### src/rtl/rst_seq_pkg.sv
// Shared constants for the core reset sequencer: counter widths, FSM state
// encodings, reset-cause codes and the source-priority helper.
package rst_seq_pkg;

    localparam int CNT_W = 24;
    localparam int DB_W  = 16;

    // Level both synchronizers hold while res is applied: "reset asserted".
    localparam logic SYNC_ASSERTED = 1'b0;

    typedef enum logic [1:0] {
        S_HOLD   = 2'b00,
        S_RUN    = 2'b01,
        S_REBOOT = 2'b10
    } state_e;

    typedef enum logic [1:0] {
        CAUSE_POR    = 2'b00,
        CAUSE_BTN    = 2'b01,
        CAUSE_LOCK   = 2'b10,
        CAUSE_REBOOT = 2'b11
    } cause_e;

    typedef struct packed {
        logic btn;        // button pressed (filtered)
        logic lock_lost;  // PLL not locked (synchronized)
        logic reboot;     // software reboot request
    } src_t;

    // Sources that hold the core in S_HOLD; reboot only matters from S_RUN.
    function automatic logic hold_active(input src_t s);
        return s.btn | s.lock_lost;
    endfunction

    // Cause recorded when leaving S_RUN: button > lock loss > reboot.
    function automatic cause_e run_exit_cause(input src_t s);
        if (s.btn) begin
            return CAUSE_BTN;
        end else if (s.lock_lost) begin
            return CAUSE_LOCK;
        end else begin
            return CAUSE_REBOOT;
        end
    endfunction

endpackage

### src/rtl/rst_filt.sv
// Two-flop synchronizer for one asynchronous reset source, with an optional
// stability filter compiled in by RST_DEBOUNCE_EN and enabled per instance.
module rst_filt
    import rst_seq_pkg::*;
#(
    parameter logic [DB_W-1:0] DB_CYCLES = 16'd1024,
    parameter logic            DEBOUNCE  = 1'b1
) (
    input  logic clk_cog,
    input  logic res,
    input  logic async_i,
    output logic level_o
);

    logic sync1_q;
    logic sync2_q;

    // NOTE: sequential state uses non-blocking assignments so every flop
    // samples the pre-edge value; blocking here would collapse the two stages.
    always_ff @(posedge clk_cog) begin
        if (res) begin
            sync1_q <= SYNC_ASSERTED;
            sync2_q <= SYNC_ASSERTED;
        end else begin
            sync1_q <= async_i;
            sync2_q <= sync1_q;
        end
    end

    if (DEBOUNCE) begin : g_db
`ifdef RST_DEBOUNCE_EN
        localparam logic [DB_W-1:0] DB_LAST = DB_CYCLES - 1'b1;

        logic            db_q;
        logic            db_d;
        logic [DB_W-1:0] db_cnt_q;
        logic [DB_W-1:0] db_cnt_d;

        // A new level is adopted on its DB_CYCLES-th consecutive sample;
        // any return to the accepted level restarts the run from zero.
        // NOTE: defaults at the top of always_comb keep every path assigned,
        // which is what prevents latch inference.
        always_comb begin
            db_d     = db_q;
            db_cnt_d = '0;
            if (sync2_q != db_q) begin
                if (db_cnt_q == DB_LAST) begin
                    db_d = sync2_q;
                end else begin
                    db_cnt_d = db_cnt_q + 1'b1;
                end
            end
        end

        always_ff @(posedge clk_cog) begin
            if (res) begin
                db_q     <= SYNC_ASSERTED;
                db_cnt_q <= '0;
            end else begin
                db_q     <= db_d;
                db_cnt_q <= db_cnt_d;
            end
        end

        assign level_o = db_q;
`else
        assign level_o = sync2_q;
`endif
    end else begin : g_bypass
        assign level_o = sync2_q;
    end

endmodule

### src/rtl/rst_seq.sv
// Core reset sequencer: holds nres low until button, PLL lock and reboot
// sources have been quiet for HOLD_CYCLES. Optional RST_DEBOUNCE_EN filters
// the button input.
module rst_seq
    import rst_seq_pkg::*;
#(
    parameter logic [CNT_W-1:0] HOLD_CYCLES = 24'd1_600_000,
    parameter logic [DB_W-1:0]  DB_CYCLES   = 16'd1024
) (
    input  logic       clk_cog,
    input  logic       res,
    input  logic       inp_resn,
    input  logic       pll_lock,
    input  logic       reboot,
    output logic       nres,
    output logic       reset_to,
    output logic [1:0] rst_cause
);

    // HOLD_CYCLES must be at least 1; zero would make the terminal count wrap.
    localparam logic [CNT_W-1:0] HOLD_LAST = HOLD_CYCLES - 1'b1;

    logic btn_n;
    logic lock_ok;
    src_t src;

    rst_filt #(
        .DB_CYCLES (DB_CYCLES),
        .DEBOUNCE  (1'b1)
    ) u_filt_btn (
        .clk_cog (clk_cog),
        .res     (res),
        .async_i (inp_resn),
        .level_o (btn_n)
    );

    // Lock loss must act immediately, so this path never debounces.
    rst_filt #(
        .DB_CYCLES (DB_CYCLES),
        .DEBOUNCE  (1'b0)
    ) u_filt_lock (
        .clk_cog (clk_cog),
        .res     (res),
        .async_i (pll_lock),
        .level_o (lock_ok)
    );

    always_comb begin
        src.btn       = ~btn_n;
        src.lock_lost = ~lock_ok;
        src.reboot    = reboot;
    end

    state_e           state_q;
    logic [CNT_W-1:0] cnt_q;
    logic             nres_q;
    logic             reset_to_q;
    cause_e           cause_q;

    always_ff @(posedge clk_cog) begin
        if (res) begin
            state_q    <= S_HOLD;
            cnt_q      <= '0;
            nres_q     <= 1'b0;
            reset_to_q <= 1'b0;
            cause_q    <= CAUSE_POR;
        end else begin
            reset_to_q <= 1'b0;
            case (state_q)
                S_HOLD: begin
                    // Sources restart the count but never rewrite the cause.
                    if (hold_active(src)) begin
                        cnt_q <= '0;
                    end else if (cnt_q == HOLD_LAST) begin
                        state_q    <= S_RUN;
                        nres_q     <= 1'b1;
                        reset_to_q <= 1'b1;
                    end else if (cnt_q < HOLD_LAST) begin
                        cnt_q <= cnt_q + 1'b1;
                    end
                end

                S_RUN: begin
                    if (hold_active(src)) begin
                        state_q <= S_HOLD;
                        cnt_q   <= '0;
                        nres_q  <= 1'b0;
                        cause_q <= run_exit_cause(src);
                    end else if (src.reboot) begin
                        state_q <= S_REBOOT;
                        nres_q  <= 1'b0;
                        cause_q <= run_exit_cause(src);
                    end
                end

                S_REBOOT: begin
                    if (src.btn) begin
                        state_q <= S_HOLD;
                        cnt_q   <= '0;
                        cause_q <= CAUSE_BTN;
                    end else if (!src.reboot) begin
                        state_q <= S_HOLD;
                        cnt_q   <= '0;
                    end
                end

                default: begin
                    state_q <= S_HOLD;
                    cnt_q   <= '0;
                    nres_q  <= 1'b0;
                end
            endcase
        end
    end

    assign nres      = nres_q;
    assign reset_to  = reset_to_q;
    assign rst_cause = cause_q;

endmodule

### config.mk
export PLATFORM = asap7
export DESIGN_NAME = rst_seq
export DESIGN_NICKNAME = d
export VERILOG_FILES = /design/src/rtl/rst_seq_pkg.sv /design/src/rtl/rst_filt.sv /design/src/rtl/rst_seq.sv
export SDC_FILE = /design/constraint.sdc
export NUM_CORES = 1
export LEC_CHECK = 0
export BUFFER_PORTS_ARGS = -buffer_cell BUFx2_ASAP7_75t_R
export CORE_MARGIN = 2
export CORE_UTILIZATION = 54
export CORNER = TC
export DETAILED_ROUTE_END_ITERATION = 10
export PLACE_DENSITY = 0.76
export SLEW_MARGIN = 20
export SYNTH_ARGS = -nofsm -noshare
export SYNTH_HDL_FRONTEND = slang
export SYNTH_SLANG_ARGS = --single-unit
### constraint.sdc
# times in ps, capacitances in fF
create_clock -name clk_cog -period 301 [get_ports clk_cog]
set_input_delay 15.05 -clock clk_cog [delete_from_list [all_inputs] [get_ports clk_cog]]
set_output_delay 15.05 -clock clk_cog [all_outputs]
set_load 5 [all_outputs]
* Yosys cells after proc, flatten, opt, wreduce, memory -nomap -nowiden
Index checks and enable logic that the tools add are counted.
Word-level totals: register bits 34, input bits 5
Operators by class: $add $sub $neg 1, order comparisons 1, equal/unequal tests 11, muxes and demuxes 26, bitwise gates (word level) 5, reductions and logical operators 7
Operator list (count):
- $mux W24 | 6
- $pmux W24 S3 | 1
- $add A24 B1 Y24 const B | 1
- $eq A24 B21 Y1 const B | 1
- $lt A24 B21 Y1 const B | 1
- $mux W2 | 10
- $ne A3 B3 Y1 const B | 4
- $reduce_and A4 Y1 | 3
- $ne A2 B2 Y1 const B | 4
- $mux W1 | 6
- $pmux W2 S3 | 1
- $not A1 Y1 | 4
- $pmux W2 S2 | 1
- $pmux W1 S3 | 1
- $reduce_and A3 Y1 | 1
- $reduce_or A3 Y1 | 1
- $eq A2 B1 Y1 const B | 1
- $eq A2 B2 Y1 const B | 1
- $logic_not A2 Y1 | 1
- $reduce_bool A2 Y1 | 1
- $or A1 B1 Y1 | 1

* Depth between registers and ports, before layout
Gate-level depths: netlist of the first run.
depth after elaboration 5, mapped depth 8, gate-level depth less buffers 6

* Modules after synthesis
A second synthesis of the first run with hierarchy kept.
Second synthesis, totals: cell total of the unflattened synthesis 236, area, all modules 28.504 um^2
Modules (own cells, without submodules):
- rst_seq | times used 1, cells each 224, area an instance 26.667 um^2
- rst_filt | times used 2, cells each 6, area an instance 0.919 um^2

* Least setup slack after synthesis of the first run
Ideal clock, no wire load.
path kind register -> register, start point reg cnt_q[2], end point reg cnt_q[17], setup time 21.0 ps, arrival time 321.6 ps, data required time 280.0 ps, setup slack -41.7 ps, stages on the path, launching flop included 8, path buffers 1, clock period less this slack 342.7 ps, cells stage by stage DFFHQNx1 OR5x1 OR5x1 BUFx3 OR3x1 OR3x1 OR3x1 AOI22x1
On the way: word-level cells in the longest chain between the ends 5, elaborated cells on any way between the ends 10, classes of those cells add/sub: 1; order compare: 1; eq/ne: 3; mux: 4; reduce/logical: 1
RTL lines:
- from (decl) | RTL line rst_seq.sv:55 | logic [CNT_W-1:0] cnt_q;
- from (signal assigned) | RTL line rst_seq.sv:79 | cnt_q <= cnt_q + 1'b1;
- $add A24 B1 Y24 | RTL line rst_seq.sv:79
- $mux W24 | RTL line rst_seq.sv:78 | end else if (cnt_q < HOLD_LAST) begin
- $mux W24 | RTL line rst_seq.sv:74 | end else if (cnt_q == HOLD_LAST) begin
- $mux W24 | RTL line rst_seq.sv:72 | if (hold_active(src)) begin
- $pmux W24 S3 | RTL line rst_seq.sv:69 | case (state_q)
Parallel ways exist; a longest one is shown, timed or not. The select of a mux whose other input is x is not followed. A chain may end at the register's enable or synchronous reset.

* Final worst setup path of the first run
start point reg cnt_q[4], end point reg cnt_q[17]
The elaborated chain is that of the path after synthesis.

==> run metrics, run 1 <==
status=finished with violations; failing checks=negative setup slack; pin count of the biggest net entering global routing=13; global-route wire length before repair=802 um; total routed wirelength=495 um; TritonCTS buffer count=5; Total GRT Usage=5.36%; DRC viols=0; Period minus WS final=313 ps; Max FO, Critical Path=5; final setup vio count=3; largest family of logic cells by synthesized area=simple AND/OR/NAND/NOR gates; largest stage delay on the critical path=65 ps; slew margin rel.=78.3%; post-synthesis compound-gate area fraction=24.1%; antenna cells=0; post-DP HPWL=356 um; crit path max-delay cell type=OR5x1; clock slew at reported path FFs=36 ps; syn nets=198; CP top delay family=simple AND/OR/NAND/NOR gates; Mapped Cells=193; Routed WL per cell=1.66 um; post-synthesis async set-or-reset flop share=0%; number of global-route vias before repair=1810; sequential area share after synthesis=40.1%; # rows=24; Hold WC Path Type=input port to flop; Tcrit/Tclk final=104%; worst-case vdd ir drop=1660 uV; simple-gate share of the synthesized area=29.2%; gp weighted congestion=0.545; clock sinks=34; top-area cell type share of the netlist area=40.1%; Via-to-Cell Ratio=6.68; core area=43.4 um^2; post-route setup TNS=-20.4 ps; port bufs=8; synth unique cells=27; drt first pass iters=3; CTS tree=done; Setup WS pre-CTS=-9.29 ps; top-count cell post-synth=DFFHQNx1; XOR/XNOR Fraction of Synth Area=0.649%; Filler Cell Count=208; Power Dens Cells=6860 nW/um^2; Yosys Warn Count=1; R2R setup slack=-12 ps; Synth Register Bits=34; Worst Path Arrival=353 ps; Post-Syn Area per Cell=0.128 um^2; leak pwr=33.8 nW; nets=254; cell chain of the critical path=OR5x1, OR5x1, OR3x1, OR3x1, OR3x1, AOI22x1; Clock Skew=5.52 ps; die area=116 um^2; initial DRC count=24; mapped cell area=24.7 um^2; Area Growth Syn to Fin=26.1%; Synth area leaders=DFFHQNx1 (40%), OR3x1 (6.7%), AO21x1 (5.3%); Max Slew Vio Count=0; share of cells above drive strength 1=39.6%; prevailing post-synth register cell=DFFHQNx1; fmax=3190 MHz; M3 wire len=253 um; H-tree Lvls=2; Die X=10.8 um; remaining antenna violation count=0; post-synth top area cell=DFFHQNx1; CP Launch Type=flop; Clock Tree Root=BUFx2; adder-cell share of the synthesized area=0%; critical path required time=341 ps; final worst slack=-12.3 ps; Top Ports=9; Initial Utilization=57.0%; most used cell, CP=OR3x1; via count=1991; Slew @ Worst Pin=69.3 ps; Worst-Skew Late Latency=55 ps; worst path buffer plus inverter count=0; Die Y=10.8 um; M2 Routed Length=186 um; max cap viols=0; Worst Path Class, Setup=flop to flop; wire length on M4=42 um; Worst Setup End Kind=flop; hold violation count in the final report=0; Max clock buf depth=2; Commonest cells post-synth=DFFHQNx1 (34), INVx1 (20), OR3x1 (19), AO21x1 (15); unrepaired setup endpoints after global routing=true; grt ovf=0
## routing by layer
layer  GRT usage, %  share of wire, %
M4             1.89               8.5
M7                0                 0
M3             11.2                51
M5             1.39               2.6
M6                0                 0
M2             11.4                38
## tightest hold or removal path, stage by stage
cell and delay [ps]:
BUFx2 15, BUFx2 17, BUFx2 17, AND2x2 18
## worst paths after layout
path | depth (start not counted) | from | to
max | 6 | cnt_q[4] | cnt_q[17]
max reg2reg | 6 | cnt_q[4] | cnt_q[17]
min reg2reg | 1 | u_filt_lock.sync1_q | u_filt_lock.level_o
min | 4 | pll_lock | u_filt_lock.sync1_q
## cells by family after synthesis
kind of cell,count (synthesis)
XOR/XNOR,1
flip-flops,34
AND/OR/NAND/NOR,77
AO/OA/AOI/OAI,53
buffers and inverters,28
## flip-flops by register name, indices dropped and copies added, names as in the netlist
name / cells
u_filt_btn.sync1_q: 1
u_filt_btn.level_o: 1
reset_to: 1
rst_cause: 2
nres: 1
cnt_q: 24
state_q: 2
u_filt_lock.sync1_q: 1
u_filt_lock.level_o: 1
## cell type report
type / count / area (um^2) / share of cell area [%]
inverter: 20 / 0.875 / 2.81
sequential: 34 / 9.91 / 31.8
tap: 48 / 1.40 / 4.49
timing repair buffer: 56 / 4.78 / 15.3
clock buffer: 5 / 0.365 / 1.17
clock inverter: 3 / 0.248 / 0.795
multi-input combinational: 132 / 13.6 / 43.6
## power breakdown
| group | switching [mW] | internal (mW) |
|---|---|---|
| combinational | 0.00406 | 0.00417 |
| clock | 0.0502 | 0.0218 |
| sequential | 0.000521 | 0.133 |
| total | 0.0548 | 0.159 |
## cells in the final DEF, fill, tap and decap left out
cell,netlist,routed
BUFx3,1,38
DFFHQNx1,34,34
BUFx2,7,21
INVx1,20,20
OR3x1,19,18
AO21x1,15,15
NOR2x1,11,11
OAI21x1,11,11
AOI21x1,10,10
AND3x1,10,9
OA21x2,9,9
OR2x2,8,8
AND2x2,8,8
AND4x1,6,5
OR4x1,5,5
OR5x1,3,3
OA211x2,3,3
NAND2x1,3,3
OA31x2,1,2
NAND3x1,2,2
INVx3,0,2
BUFx6f,0,2
NOR3x1,1,1
AND5x1,1,1
AND4x2,0,1
OR3x2,0,1
AND3x2,0,1
XOR2x2,1,1
OAI22x1,1,1
AO31x2,1,1
AOI211x1,1,1
AOI22x1,1,1
INVx5,0,1
## through the flow
stage          utilization (%)  hold slack, ps  instances  cell area (um^2)  total power, mW
2_1_floorplan                -            21.1        193              24.8            0.144
3_3_place_gp              66.2            37.9        270              28.7            0.146
3_5_place_dp              66.2            38.1        270              28.7            0.146
4_1_cts                   70.7            6.18        292              30.7            0.214
5_1_grt                   71.9            3.78        298              31.2            0.219
6_report                  71.9            7.70        298              31.2            0.214
## timing repair
action	CTS	global route
hold buffers	8	0
setup buffers	5	6
endpoints found under the setup margin	16	16
pin swaps	3	1
endpoints found under the hold margin	9	0
resized for setup	4	0
gates cloned	1	0
Note: power is estimated with default switching activity, not from simulation.
==> inputs of run 2 (changes only) <==
- CORE_ASPECT_RATIO: default -> 1.25
==> run 2 against run 1 <==
The run now ends clean. Clock skew increased by 0.16 ps. Critical endpoint unchanged. Worst hold slack lost 4.7 ps. Critical path depth is the same. Largest cell class unchanged. Maximum frequency is 4.8% higher. Combinational power down 7.7%.
==> run metrics, run 2 (synthesized netlist as in run 1, its figures left out) <==
status=completed; Area Growth Syn to Fin=27.8%; Slew @ Worst Pin=76.6 ps (+7.31 ps); Clock Skew=5.67 ps (+0.159 ps); final setup vio count=0 (-3); fmax=3350 MHz (+4.8%); Worst Path Class, Setup=flop to flop; crit path max-delay cell type=OR5x1; Worst-Skew Late Latency=53 ps (-2 ps); Filler Cell Count=229 (+10%); largest stage delay on the critical path=61 ps (-4 ps); share of cells above drive strength 1=39.0% (-0.56 points); reg2reg path depth=6 (unchanged); most used cell, CP=OR3x1; # rows=27 (+13%); global-route wire length before repair=794 um (-1.0%); Routed WL per cell=1.59 um (-4.1%); number of flip-flops in the largest register=24 (unchanged); Period minus WS final=299 ps (-14.4 ps); CTS tree=done; Worst Setup End Kind=flop; R2R setup slack=2 ps (+14 ps); most common cell after layout, fill and taps aside=BUFx3; post-DP HPWL=369 um (+3.7%); max cap viols=0 (unchanged); worst-case vdd ir drop=2570 uV (+55%); Top Ports=9 (unchanged); Finished Cell Area=31.6 um^2 (+1.4%); Reg area=9.91 um^2 (unchanged); Reg with most FFs=cnt_q; drt first pass iters=2 (-1); gp weighted congestion=0.516 (-5.3%); nets=255 (+0.39%); unrepaired setup endpoints after global routing=true; most frequent cells in the layout=BUFx3 (41), DFFHQNx1 (34), INVx1 (20), BUFx2 (19), OR3x1 (18); clock slew at reported path FFs=32 ps (-4 ps); initial DRC count=28 (+17%); leak pwr=34.8 nW (+3.0%); HP Start=res; Die X=10.1 um (-6.6%); Initial Utilization=56.6% (-0.40 points); Inst Count DP=283 (+4.8%); Max Slew Vio Count=0 (unchanged); CP Launch Type=flop; clock sinks=34 (unchanged); worst path buffer plus inverter count=0 (unchanged); worst r2r src=cnt_q[4]; die area=116 um^2 (+0.30%); Die Y=11.6 um (+7.4%); RR Endpoint=cnt_q[17]; H-tree Lvls=2 (unchanged); Power Dens Cells=7380 nW/um^2 (+7.6%); core area=43.7 um^2 (+0.71%); pin count of the biggest net entering global routing=12 (-1); critical path required time=342 ps (about the same); post-route setup TNS=0 ps (+20.4 ps); number of global-route vias before repair=1881 (+3.9%); Setup WS pre-CTS=-2.98 ps (+6.31 ps); Worst Path Arrival=340 ps (-13 ps); Tcrit/Tclk final=99.3% (-4.8 points); Clock Tree Root=BUFx2; port bufs=8 (unchanged); Via-to-Cell Ratio=6.31 (-5.6%); DRC viols=0 (unchanged); TritonCTS buffer count=5 (unchanged); Total GRT Usage=5.18% (-0.18 points); Finished Core Util=72.3% (+0.46 points); Hold Path Stages=4 (unchanged); Finished Layout Cells=305 (+2.3%); Multi-input gate area=13.4 um^2 (-1.8%); sink of the worst hold path=state_q[1]; grt ovf=0 (unchanged); final worst slack=2.08 ps (+14.4 ps); Max clock buf depth=2 (unchanged); antenna cells=0 (unchanged); remaining antenna violation count=0 (unchanged); Max FO, Critical Path=3 (-2); Hold WC Path Type=input port to flop; hold violation count in the final report=0 (unchanged); via count=1924 (-3.4%); cell chain of the critical path=OR5x1, OR5x1, OR3x1, OR3x1, OR3x1, AOI22x1; total routed wirelength=486 um (-1.8%); CP top delay family=simple AND/OR/NAND/NOR gates; total chip power=0.233 mW (+9.0%); DP Area=29.6 um^2 (+3.1%); slew margin rel.=76.0% (-2.3 points); hold slack final=2.98 ps (-4.72 ps)
-- run 2: cell types whose count changed in the layout (fill, tap and decap cells not counted), sizes merged --
cell / previous run / this run
BUF: 61 / 65
INV: 23 / 21
OA31: 2 / 1
-- run 2: routing by layer --
layer / up-vias / routed length, um / track usage (%)
M3: 78 / 277 / 12.2
M1: 791 / - / -
M7: - / 0 / 0
M4: 13 / 32 / 1.76
M5: 0 / 10 / 1.41
M2: 1042 / 166 / 9.31
M6: 0 / 0 / 0
-- run 2: worst reg2reg max path, stage by stage, from the launching register on --
cell      delay, ps
DFFHQNx1         58
OR5x1            61
OR5x1            48
OR3x1            35
OR3x1            35
OR3x1            33
AOI22x1          17
-- run 2: area by class of cell --
cell class	count	share of cell area, %
Clock buffer	7	2.44
Inverter	20	2.77
Timing Repair Buffer	58	16.0
Sequential cell	34	31.4
Tap cell	54	4.98
Clock inverter	1	0.231
Multi-Input combinational cell	131	42.3
-- run 2: timing repair --
item	CTS	global route
endpoints found under the setup margin	9	8
gates cloned	0	0
endpoints found under the hold margin	8	0
hold buffers	6	0
pin swaps	4	3
gates resized for setup	1	0
setup buffers	1	7
-- run 2: report_power, final --
group / switching [mW] / internal [mW]
Combinational: 0.00374 / 0.00385
Sequential: 0.000583 / 0.133
Clock: 0.0459 / 0.0459
-- run 2: how the worst max path moves through the flow --
stage / from / to / slack, ps / cells after the start
floorplan: cnt_q[0] / cnt_q[17] / -34 / 7
global placement: cnt_q[4] / cnt_q[17] / -2 / 6
detailed placement: cnt_q[4] / cnt_q[17] / -3 / 6
CTS: cnt_q[2] / cnt_q[17] / -5 / 6
global route: cnt_q[2] / cnt_q[17] / -5 / 6
finish: cnt_q[4] / cnt_q[17] / 2 / 6
==> inputs of run 3 (changes only) <==
- BUFFER_PORTS_ARGS: -buffer_cell BUFx2_ASAP7_75t_R -> default
- CORE_UTILIZATION: 54 -> 55
- DONT_BUFFER_PORTS: default -> 1
==> run 3 against run 2 <==
Combinational power is 18% higher. Clock power is 7.2% lower. Power is 2.2% lower. Count of clock-buffer cells in the layout is 1 higher. Via count is 5.8% higher. Non-clock buffer count is 8 higher. Maximum frequency is 4.1% lower. Worst hold slack better by 0.084 ps. Largest power group unchanged. Sequential share of layout area is 0.84 points lower. Critical endpoint is now cnt_q[20]. Cell area is 2.8% higher. The flow now finishes with violations (negative setup slack). Highest routed layer unchanged.
==> run metrics, run 3 (synthesized netlist as in run 1, its figures left out) <==
Die Y=11.5 um (-0.60%); Worst Setup End Kind=flop; status=finished with violations; Reg with most FFs=cnt_q; logic gate share of total power=4.0% (+0.7 points); sink of the worst hold path=nres; total routed wirelength=544 um (+12%); M2 Routed Length=174 um (+4.8%); Max Slew Vio Count=0 (unchanged); Power Dens Cells=7030 nW/um^2 (-4.8%); share of cells above drive strength 1=42.5% (+3.4 points); max cap viols=0 (unchanged); Initial Utilization=57.1% (+0.51 points); DRC viols=0 (unchanged); RR Endpoint=cnt_q[20]; clock slew at reported path FFs=33 ps (about the same); net switching fraction of the power=21.8% (+0.32 points); critical path required time=340 ps (-2 ps); Via-to-Cell Ratio=6.50 (+3.1%); global-route wire length before repair=890 um (+12%); Max clock buf depth=2 (unchanged); antenna cells=0 (unchanged); clock sinks=34 (unchanged); pin count of the biggest net entering global routing=12 (unchanged); final setup vio count=18 (+18); CTS tree=done; drt first pass iters=3 (+1); Worst Path Arrival=351 ps (+11 ps); CP Launch Type=flop; Hold WC Path Type=input port to flop; number of flip-flops in the largest register=24 (unchanged); Setup WS pre-CTS=-16.5 ps (-13.5 ps); Sw Pwr=0.0498 mW (-0.74%); wire length on M4=37 um (+16%); Internal=0.178 mW (-2.6%); grt ovf=0 (unchanged); worst r2r src=cnt_q[4]; Worst-Skew Late Latency=53 ps (about the same); H-tree Lvls=2 (unchanged); Routed WL per cell=1.74 um (+9.1%); unrepaired setup endpoints after global routing=true; Clock Skew=5.94 ps (+0.268 ps); core area=43.3 um^2 (-0.90%); leak pwr=35.5 nW (+1.8%); remaining antenna violation count=0 (unchanged); Area Growth Syn to Fin=31.4%; via count=2036 (+5.8%); port bufs=0 (-8); reg2reg path depth=8 (+2); Worst Path Class, Setup=flop to flop; fmax=3210 MHz (-4.1%); R2R setup slack=-11 ps (-13 ps); Hold Path Stages=3 (-1); Total GRT Usage=5.96% (+0.78 points); HP Start=reboot; number of global-route vias before repair=1983 (+5.4%); final worst slack=-10.8 ps (-12.8 ps); Slew @ Worst Pin=70.0 ps (-6.65 ps); Max FO, Critical Path=5 (+2); # rows=27 (unchanged); hold violation count in the final report=0 (unchanged); nets=263 (+3.1%); die area=115 um^2 (-1.1%); most frequent cells in the layout=BUFx2 (34), DFFHQNx1 (34), BUFx3 (34), INVx1 (20), OR3x1 (18); slew margin rel.=78.1% (+2.1 points); hold slack final=3.06 ps (+0.0841 ps); Inst Count DP=268 (-5.3%); initial DRC count=29 (+3.6%); M3 wire len=321 um (+16%); Period minus WS final=312 ps (+12.8 ps); Die X=10.0 um (-0.55%); Sequential Power Share=58.7% (+1.3 points); post-DP HPWL=352 um (-4.5%); Top Ports=9 (unchanged); Clk network pwr share=37.3% (-2.0 points); TritonCTS buffer count=5 (unchanged); worst-case vdd ir drop=1810 uV (-30%); gp weighted congestion=0.517 (about the same); Clock Tree Root=BUFx2; failing checks=negative setup slack; Tcrit/Tclk final=104% (+4.3 points); Finished Layout Cells=313 (+2.6%)
==> run 3: cell count changes in the layout (fill, tap and decap cells not counted), sizes merged <==
cell / before / now
BUF: 65 / 74
INV: 21 / 20
==> run 3: cell type report <==
cell class	count	area (um^2)
clock buffers	8	0.758
fillers	180	10.8
multi-input cells	131	13.8
flip-flops and latches	34	9.91
repair buffers	66	5.60
well taps	54	1.57
inverters	20	0.875
==> run 3: critical path, cell delays in order (launching register included) <==
cell      delay [ps]
DFFHQNx1          59
OR5x1             59
BUFx6f            25
NOR3x2            13
AND4x1            39
OA31x2            40
BUFx6f            23
OA21x2            21
AO21x1            16
==> run 3: through the flow <==
stage	power (mW)	TNS, ps	utilization, %	area [um^2]
floorplan	0.144	-105	-	24.8
global placement	0.144	-31.1	65.4	28.3
detailed placement	0.144	-80.6	65.4	28.3
CTS	0.228	-97.0	73.9	32.0
global route	0.233	-283	75.0	32.5
finish	0.228	-116	75.0	32.5
==> run 3: worst max-delay path by stage <==
stage | slack [ps] | depth (start not counted) | start | to
CTS | -10 | 8 | cnt_q[3] | cnt_q[20]
finish | -11 | 8 | cnt_q[4] | cnt_q[20]
global route | -20 | 8 | cnt_q[4] | cnt_q[20]
detailed placement | -16 | 7 | cnt_q[2] | cnt_q[10]
floorplan | -34 | 7 | cnt_q[0] | cnt_q[17]
global placement | -10 | 7 | cnt_q[2] | cnt_q[10]
==> run 3: metal layers <==
layer	share of wire [%]	global-route usage, %
M2	32	10.8
M3	59	14.3
M4	6.8	1.62
M5	1.8	1.59
M6	0	0
M7	0	0
==> run 3: repair_timing <==
| item | in CTS | in global routing |
|---|---|---|
| endpoints found under the setup margin | 19 | 24 |
| setup buffers | 4 | 4 |
| gates resized for setup | 7 | 2 |
| pin swaps | 13 | 5 |
| cloned | 1 | 0 |
| endpoints found under the hold margin | 11 | 0 |
| hold buffers | 28 | 0 |
==> run 3: power groups by stage <==
stage	registers, mW	logic, mW	clock network, mW
2_1_floorplan	0.140	0.00377	0
3_3_place_gp	0.140	0.00436	0
3_5_place_dp	0.140	0.00445	0
4_1_cts	0.134	0.00867	0.0854
5_1_grt	0.134	0.00945	0.0897
6_report	0.134	0.00902	0.0852
